[src/rtl/mux_scan.sv]
// mux_scan: registered N-channel selector with manual-select and round-robin scan modes.
// Optional build macro MUX_SCAN_SKIP_EN: when defined, scan mode skips idle channels
// (work-conserving round-robin); when undefined, scan waits on the channel at the pointer.
module mux_scan #(
   parameter int WIDTH    = 8,
   parameter int CHANNELS = 8,
   parameter int SEL_W    = 3
) (
   input  logic                      clk,
   input  logic                      rst,
   input  logic                      mode,
   input  logic [SEL_W-1:0]          sel,
   input  logic [CHANNELS*WIDTH-1:0] in_data,
   input  logic [CHANNELS-1:0]       in_valid,
   output logic [CHANNELS-1:0]       in_ack,
   output logic [WIDTH-1:0]          out_data,
   output logic [SEL_W-1:0]          out_ch,
   output logic                      out_valid,
   input  logic                      out_ready
);

   typedef enum logic {
      S_EMPTY = 1'b0,
      S_FULL  = 1'b1
   } state_t;

   state_t             r_state;
   logic [WIDTH-1:0]   r_data;
   logic [SEL_W-1:0]   r_ch;
   logic [SEL_W-1:0]   r_ptr;

   logic               w_slot;
   logic               w_found;
   logic               w_capture;
   logic [SEL_W-1:0]   w_idx;
   logic [SEL_W-1:0]   w_idx_next;
   logic [WIDTH-1:0]   w_data;

`ifdef MUX_SCAN_SKIP_EN
   localparam int PW = SEL_W + 1;
   logic [PW-1:0]      w_probe;
`endif

   // Output register can take a beat when empty or when it drains this cycle.
   always_comb begin
      w_slot = (r_state == S_EMPTY) || out_ready;
   end

   // Candidate channel selection for the current mode.
   always_comb begin
      w_found = 1'b0;
      w_idx   = '0;
`ifdef MUX_SCAN_SKIP_EN
      w_probe = '0;
`endif
      if (!mode) begin
         for (int unsigned k = 0; k < CHANNELS; k++) begin
            if (!w_found && (sel == SEL_W'(k)) && in_valid[k]) begin
               w_found = 1'b1;
               w_idx   = SEL_W'(k);
            end
         end
      end else begin
`ifdef MUX_SCAN_SKIP_EN
         // ptr is always < CHANNELS, so one conditional subtract gives the wrap.
         for (int unsigned i = 0; i < CHANNELS; i++) begin
            w_probe = {1'b0, r_ptr} + PW'(i);
            if (w_probe >= PW'(CHANNELS)) begin
               w_probe = w_probe - PW'(CHANNELS);
            end
            for (int unsigned k = 0; k < CHANNELS; k++) begin
               if (!w_found && (w_probe == PW'(k)) && in_valid[k]) begin
                  w_found = 1'b1;
                  w_idx   = SEL_W'(k);
               end
            end
         end
`else
         for (int unsigned k = 0; k < CHANNELS; k++) begin
            if (!w_found && (r_ptr == SEL_W'(k)) && in_valid[k]) begin
               w_found = 1'b1;
               w_idx   = SEL_W'(k);
            end
         end
`endif
      end
   end

   // Data mux, capture decision, one-hot acknowledge and next pointer value.
   always_comb begin
      w_data = '0;
      for (int unsigned k = 0; k < CHANNELS; k++) begin
         if (w_idx == SEL_W'(k)) begin
            w_data = in_data[k*WIDTH +: WIDTH];
         end
      end
      w_capture = w_slot && w_found && !rst;
      for (int unsigned k = 0; k < CHANNELS; k++) begin
         in_ack[k] = w_capture && (w_idx == SEL_W'(k));
      end
      w_idx_next = (w_idx == SEL_W'(CHANNELS - 1)) ? '0 : w_idx + SEL_W'(1);
   end

   // EMPTY/FULL state machine with the output register and scan pointer.
   always_ff @(posedge clk) begin
      if (rst) begin
         r_state <= S_EMPTY;
         r_data  <= '0;
         r_ch    <= '0;
         r_ptr   <= '0;
      end else if (w_capture) begin
         r_state <= S_FULL;
         r_data  <= w_data;
         r_ch    <= w_idx;
         if (mode) begin
            r_ptr <= w_idx_next;
         end
      end else if ((r_state == S_FULL) && out_ready) begin
         r_state <= S_EMPTY;
      end
   end

   assign out_valid = (r_state == S_FULL);
   assign out_data  = r_data;
   assign out_ch    = r_ch;

endmodule

[config.mk]
export PLATFORM = asap7
export DESIGN_NAME = mux_scan
export DESIGN_NICKNAME = d
export VERILOG_FILES = /design/src/rtl/mux_scan.sv
export SDC_FILE = /design/constraint.sdc
export NUM_CORES = 1
export LEC_CHECK = 0
export BUFFER_PORTS_ARGS = -buffer_cell BUFx2_ASAP7_75t_R
export CAP_MARGIN = 10
export CORE_MARGIN = 1
export CORE_UTILIZATION = 49
export CORNER = BC
export CTS_CLUSTER_SIZE = 24
export DETAILED_ROUTE_END_ITERATION = 7
export GPL_TIMING_DRIVEN = 1
export PLACE_DENSITY = 0.82
export SLEW_MARGIN = 5
export SYNTH_ARGS = -nofsm -noshare
export SYNTH_HDL_FRONTEND = slang
export SYNTH_SLANG_ARGS = --single-unit
export TNS_END_PERCENT = 10
[constraint.sdc]
# times in ps, capacitances in fF
create_clock -name clk -period 260 [get_ports clk]
set_clock_uncertainty 20 [all_clocks]
set_input_delay 0 -clock clk [delete_from_list [all_inputs] [get_ports clk]]
set_output_delay 0 -clock clk [all_outputs]
set_load 5 [all_outputs]
==> results_dict.tcl, run 1 <==
set metrics [dict create \
    outcome "finished, violations left" \
    failed_checks "negative setup slack" \
    floorplan.initialDensity_pct 50.6 \
    timing.slew.headroom_pct 76.2 \
    via_per_inst 6.91 \
    synth_warnings 1 \
    grt_start_max_net_pins 18 \
    final-max-slew-violation-count 0 \
    start_kind "flop" \
    synthesis.instances 244 \
    clock_latency_reported_for_the_late_side_of_the_worst_skew_pair_ps 32 \
    critical_path_depth 8 \
    cp.arrival_ps 241 \
    ir_worst_vdd_v 0.00219 \
    critPathKind "flop to output port" \
    detailroute.wirelength.m3_um 417 \
    cap_violations 0 \
    rsz0062_at_grt "true" \
    cts_max_level 1 \
    cts-buffers-inserted 3 \
    crit_buf_inv 2 \
    postSynthRegisterBits 15 \
    drtPass1Iterations 4 \
    worst_path_fanout_max 8 \
    diodes 0 \
    timing.final.hold_violations 0 \
    vias_in_the_first_global_route 2918 \
    grt-ovfl-total 0 \
    internal_power_w 0.000252 \
    yosys.cell_types.count 34 \
    final_routed_wire_length_divided_by_cell_count_um 1.91 \
    area.growth.synth_to_final_pct 51.1 \
    finalSetupViolCount 2 \
    whs_path_depth 5 \
    powerDensity_mw_per_mm2 9620 \
    synth.net_count 323 \
    routed-wl-m4_um 120 \
    layout-drive-gt1-share_pct 68.5 \
    power.sequential.fraction_pct 26.2 \
    tritoncts_clock_tree "built" \
    detail_route.wirelength.m2_um 285 \
    total_leakage_power_nw 26.4 \
    drt-initial-drc-count 117 \
    route.vias.total 3178 \
    worst_slack_ps -1.30 \
    critical_path.max_stage_delay_ps 52 \
    rows 27 \
    num_io_pins 99 \
    layout.cell_area.non_filler_um2 41.6 \
    mostFrequentLayoutCell "BUFx2" \
    share_comb_of_total_power_pct 61.1 \
    timing.critical_path.to_type "output port" \
    remaining_drc_errors 0 \
    worst_r2r_path_depth 9 \
    tritoncts_sink_count 15 \
    worst_slew_pin_slew_ps 76.1 \
    finalHoldWorstSlack_ps 0.844 \
    detail_route.wirelength_um 879 \
    gp_congestion 0.547 \
    sequential_cell_area_um2 4.40 \
    cp_top_family "simple AND/OR/NAND/NOR gates" \
    min_path_type "input port to flop" \
    top_library_cells_by_usage_in_the_layout_fill_and_taps_aside "BUFx2 (157), AND3x1 (32), OA21x2 (31), AND2x2 (30), AO21x1 (26)" \
    detailedPlacementHpwl_um 631 \
    switching_power_w 0.000148 \
    cts-root-to-sink-buffers 2 \
    clock.fmax_ghz 3.83 \
    timing.critical_path.slowest_stage_cell "DFFHQNx2" \
    final_cycle_utilization_of_the_critical_path_pct 101 \
    multi_input_area_um2 20.9 \
    cts-root-buf "BUFx2" \
    post_cts_clock_slew_at_the_launch_and_capture_registers_of_the_worst_setup_and_hold_paths_ps 20 \
    die_width_um 9.49 \
    postPlaceCellArea_um2 35.5 \
    avgSynthCellArea_um2 0.113 \
    final.fill_count 282 \
    pre_cts_slack_ps 5.38 \
    die_y_um 9.49 \
    port_buffers 98 \
    route.antenna.remaining_nets 0 \
    crit_path_cell_trace "AND2x2 > AO21x2 > AO221x2 > NAND2x2 > BUFx6f > AND3x1 > AND2x2 > BUFx6f" \
    finalCriticalPeriod_ps 261 \
    critical_path_required_ps 240 \
    design.die.area_um2 90.1 \
    core-area_um2 54.3 \
    fin_nets 486 \
    clock_power_share_pct 12.7 \
    sw_frac_of_total_pct 36.9 \
    global_route.usage.total_pct 11.6 \
    grt_pass1_wl_um 1340 \
    synth-seq-area-share_pct 15.9 \
    netlist_area_um2 27.5 \
]
final cells by class:
cell class / count / share of cell area [%]
multi-input cells: 190 / 50.4
repair buffers: 174 / 32.0
flip-flops and latches: 15 / 10.6
well taps: 54 / 3.79
inverters: 23 / 2.60
clock buffers: 4 / 0.702
cells in the mapped netlist (all sizes together):
master,instances,area [µm²]
OR2,2,0.233
AO32,4,0.467
BUF,16,1.55
DFFHQN,15,4.37
NOR3,1,0.160
OA21,31,3.16
AND2,35,3.12
AOI22,1,0.146
OR4,1,0.102
OA31,7,1.53
INV,23,1.08
AND3,32,2.80
AND4,3,0.321
OAI21,1,0.117
AO21,27,2.38
AO221,13,1.92
NAND2,6,0.583
AOI211,1,0.175
NOR2,6,0.525
XNOR2,1,0.160
AOI221,5,1.02
OR3,2,0.175
AO211,1,0.233
OA211,10,1.17
worst paths after layout:
path                from     endpoint  slack (ps)
max             r_ptr[1]    in_ack[6]          -1
min          in_data[20]  out_data[4]         0.8
max reg2reg     r_ptr[1]  out_data[0]        -0.5
min reg2reg  out_data[7]  out_data[7]          24
flip-flops by register name (all words and copies together) (netlist names):
register	flops
out_valid	1
r_ptr	3
out_ch	3
out_data	8
power by group through the flow:
stage          registers (W)  logic (W)  clock network, W
2_1_floorplan       0.000107   0.000161                 0
3_3_place_gp        0.000107   0.000206                 0
3_5_place_dp        0.000108   0.000207                 0
4_1_cts             0.000104   0.000234         0.0000494
5_1_grt             0.000105   0.000252         0.0000523
6_report            0.000105   0.000244         0.0000508
tightest hold or removal path: cells and delay by family:
kind | cells | cell delay (ps)
AOI/OAI and AO/OA | 2 | 33
buffers and inverters | 2 | 23
and+or+nand+nor | 1 | 10
timing repair:
item	in CTS	in global routing
setup buffers	4	4
hold endpoints to repair	11	1
pin swaps	2	5
cloned	1	0
setup endpoints to repair	8	17
resized for setup	7	12
hold buffers	56	5
cells by family after synthesis:
family / count (synthesis) / share of synthesized area [%]
AOI/OAI and AO/OA: 101 / 44.8
xor gates and xnor gates: 1 / 0.583
buffers and inverters: 39 / 9.54
DFF: 15 / 15.9
and+or+nand+nor: 88 / 29.2
stage by stage:
stage / setup TNS (ps) / utilization [%] / power (W) / cells
5_1_grt: -49.4 / 76.5 / 0.000409 / 460
2_1_floorplan: 0 / - / 0.000268 / 244
3_5_place_dp: 0 / 65.3 / 0.000315 / 387
3_3_place_gp: 0 / 65.3 / 0.000314 / 387
6_report: -1.80 / 76.5 / 0.000400 / 460
4_1_cts: -0.125 / 74.5 / 0.000388 / 452
layer usage:
metal	vias up	part of all wire (%)	track usage, %
M7	-	0	0
M6	0	0	0
M5	0	6.3	4.51
M4	57	14	3.26
M3	302	47	23.4
M2	1595	32	25.1
M1	1224	-	-
Power figures use the tool's default switching activity.
==> run 2: changes to the inputs <==
Settings changed: CORE_UTILIZATION 49 to 44, PLACE_DENSITY 0.82 to 0.78.
Clock period 260 ps to 220 ps, I/O delays scaled along.
==> run 2 against run 1 <==
The run still ends with negative setup slack unresolved. Clock-buffer cell count unchanged. Clock power rose by 20%. Utilization grew 1.1 points. Combinational power up 35%. Total power is 29% higher. Critical endpoint is now in_ack[0]. Largest power group unchanged.
==> results_dict.tcl, run 2 (same netlist as run 1, synthesis figures left out) <==
set metrics [dict create \
    outcome "finished, violations left" \
    failed_checks "negative setup slack" \
    top_library_cells_by_usage_in_the_layout_fill_and_taps_aside "BUFx2 (160), BUFx3 (44), AND3x1 (32), AND2x2 (31), OA21x2 (31)" \
    final_cycle_utilization_of_the_critical_path_pct 122 \
    worst_slack_ps -48.8 \
    detail_route.wirelength_um 973 \
    fin_nets 528 \
    cp_top_family "simple AND/OR/NAND/NOR gates" \
    timing.critical_path.slowest_stage_cell "DFFHQNx1" \
    clock_latency_reported_for_the_late_side_of_the_worst_skew_pair_ps 33 \
    finalCriticalPeriod_ps 269 \
    via_per_inst 6.63 \
    global_route.usage.total_pct 11.7 \
    diodes 0 \
    tritoncts_sink_count 15 \
    share_comb_of_total_power_pct 64.1 \
    powerDensity_mw_per_mm2 11200 \
    timing.critical_path.to_type "output port" \
    route.antenna.remaining_nets 0 \
    cts-root-buf "BUFx2" \
    timing.final.hold_violations 0 \
    drtPass1Iterations 4 \
    final_routed_wire_length_divided_by_cell_count_um 1.93 \
    sw_frac_of_total_pct 36.2 \
    crit_path_cell_trace "BUFx3 > AND2x4 > AO21x1 > AO221x2 > AND2x4 > BUFx6f > NOR2x2 > AND3x1 > BUFx3" \
    final_core_util_pct 77.6 \
    min_path_type "input port to flop" \
    fin_cells 504 \
    power.sequential.fraction_pct 24.1 \
    layout-drive-gt1-share_pct 72.1 \
    largest_register_ffs 8 \
    pre_cts_slack_ps -32.6 \
    grt_pass1_wl_um 1510 \
    critPathKind "flop to output port" \
    area.growth.synth_to_final_pct 67.0 \
    cp.arrival_ps 249 \
    start_kind "flop" \
    clock_power_share_pct 11.9 \
    drt-initial-drc-count 90 \
    setup_tns_ps -920 \
    switching_power_w 0.000186 \
    remaining_drc_errors 0 \
    routed-wl-m4_um 107 \
    cts-root-to-sink-buffers 2 \
    detail_route.wirelength.m2_um 345 \
    finalSetupViolCount 23 \
    timing.slew.headroom_pct 86.7 \
    tritoncts_clock_tree "built" \
    grt-ovfl-total 0 \
    die_width_um 9.91 \
    gp_congestion 0.532 \
    placed_cells 416 \
    crit_buf_inv 3 \
    core-area_um2 59.2 \
    post_cts_clock_slew_at_the_launch_and_capture_registers_of_the_worst_setup_and_hold_paths_ps 22 \
    num_io_pins 99 \
    worst_path_fanout_max 7 \
    rows 28 \
    design.die.area_um2 98.1 \
    rsz0062_at_grt "true" \
    topRoutingLayerUsed "M5" \
    total_leakage_power_nw 30.2 \
    cts-buffers-inserted 3 \
    detailroute.wirelength.m3_um 462 \
    critical_path_required_ps 200 \
    grt_start_max_net_pins 18 \
    ir_worst_vdd_v 0.00268 \
    mostFrequentLayoutCell "BUFx2" \
    port_buffers 98 \
    detailedPlacementHpwl_um 680 \
    final-max-slew-violation-count 0 \
    cap_violations 0 \
    internal_power_w 0.000328 \
    route.vias.total 3344 \
    critical_path.max_stage_delay_ps 48 \
    clock.fmax_ghz 3.72 \
    vias_in_the_first_global_route 3196 \
    die_y_um 9.91 \
    finalPower_w 0.000514 \
    worst_slew_pin_slew_ps 42.5 \
    cts_max_level 1 \
    floorplan.initialDensity_pct 46.5 \
]
run 2: cell count changes in the layout (fill, tap and decap cells not counted):
cell	previous run	this run
BUFx3	16	44
BUFx6f	5	14
BUFx2	157	160
BUFx4f	0	2
NOR2x1	5	3
NOR2x2	1	3
AND2x2	30	31
AND2x4	5	4
INVx1	21	20
INVx2	1	2
INVx5	1	0
INVx6	0	1
run 2: tightest hold or removal path: stages:
cell	delay (ps)
BUFx2	11
AND3x1	10
AO21x1	12
AO32x1	18
OA31x2	16
run 2: per-stage QoR:
stage	hold slack [ps]	instance area [µm²]
final	0.780	45.9
after global routing	0.255	45.9
after CTS	0.260	45.1
after detailed placement	-5.68	38.1
after global placement	-5.57	38.1
after floorplan	-23.7	27.6
run 2: cell type report:
type / count / area (µm²)
multi-input combinational: 190 / 21.0
timing repair buffer: 216 / 17.5
fill: 287 / 13.3
sequential: 15 / 4.40
tap: 56 / 1.63
inverter: 23 / 1.11
clock buffer: 4 / 0.292
run 2: metal layers:
layer / GRT usage [%] / vias to the layer above
M1: - / 1308
M2: 25.1 / 1699
M3: 24.5 / 287
M4: 2.40 / 50
M5: 4.78 / 0
M6: 0 / 0
M7: 0 / -
run 2: final timing paths:
path / startpoint / end / slack [ps] / cells after the start
worst min register to register: out_data[7] / out_data[7] / 26 / 1
worst min-delay path: in_data[59] / out_data[3] / 0.8 / 5
worst max-delay path: r_ptr[1] / in_ack[0] / -49 / 9
worst max register to register: r_ptr[1] / out_data[1] / -45 / 10
run 2: power by group through the flow:
| stage | clock [W] | sequential, W | combinational [W] |
|---|---|---|---|
| 4_1_cts | 0.0000602 | 0.000123 | 0.000317 |
| 5_1_grt | 0.0000625 | 0.000124 | 0.000339 |
| 3_3_place_gp | 0 | 0.000127 | 0.000266 |
| 3_5_place_dp | 0 | 0.000127 | 0.000269 |
| 6_report | 0.0000610 | 0.000124 | 0.000329 |
| 2_1_floorplan | 0 | 0.000127 | 0.000192 |
run 2: repair_timing:
action	in CTS	in global routing
endpoints found under the setup margin	22	23
resized for setup	30	9
hold endpoints to repair	11	2
setup buffers	15	3
pin swaps	10	5
hold buffers	63	3
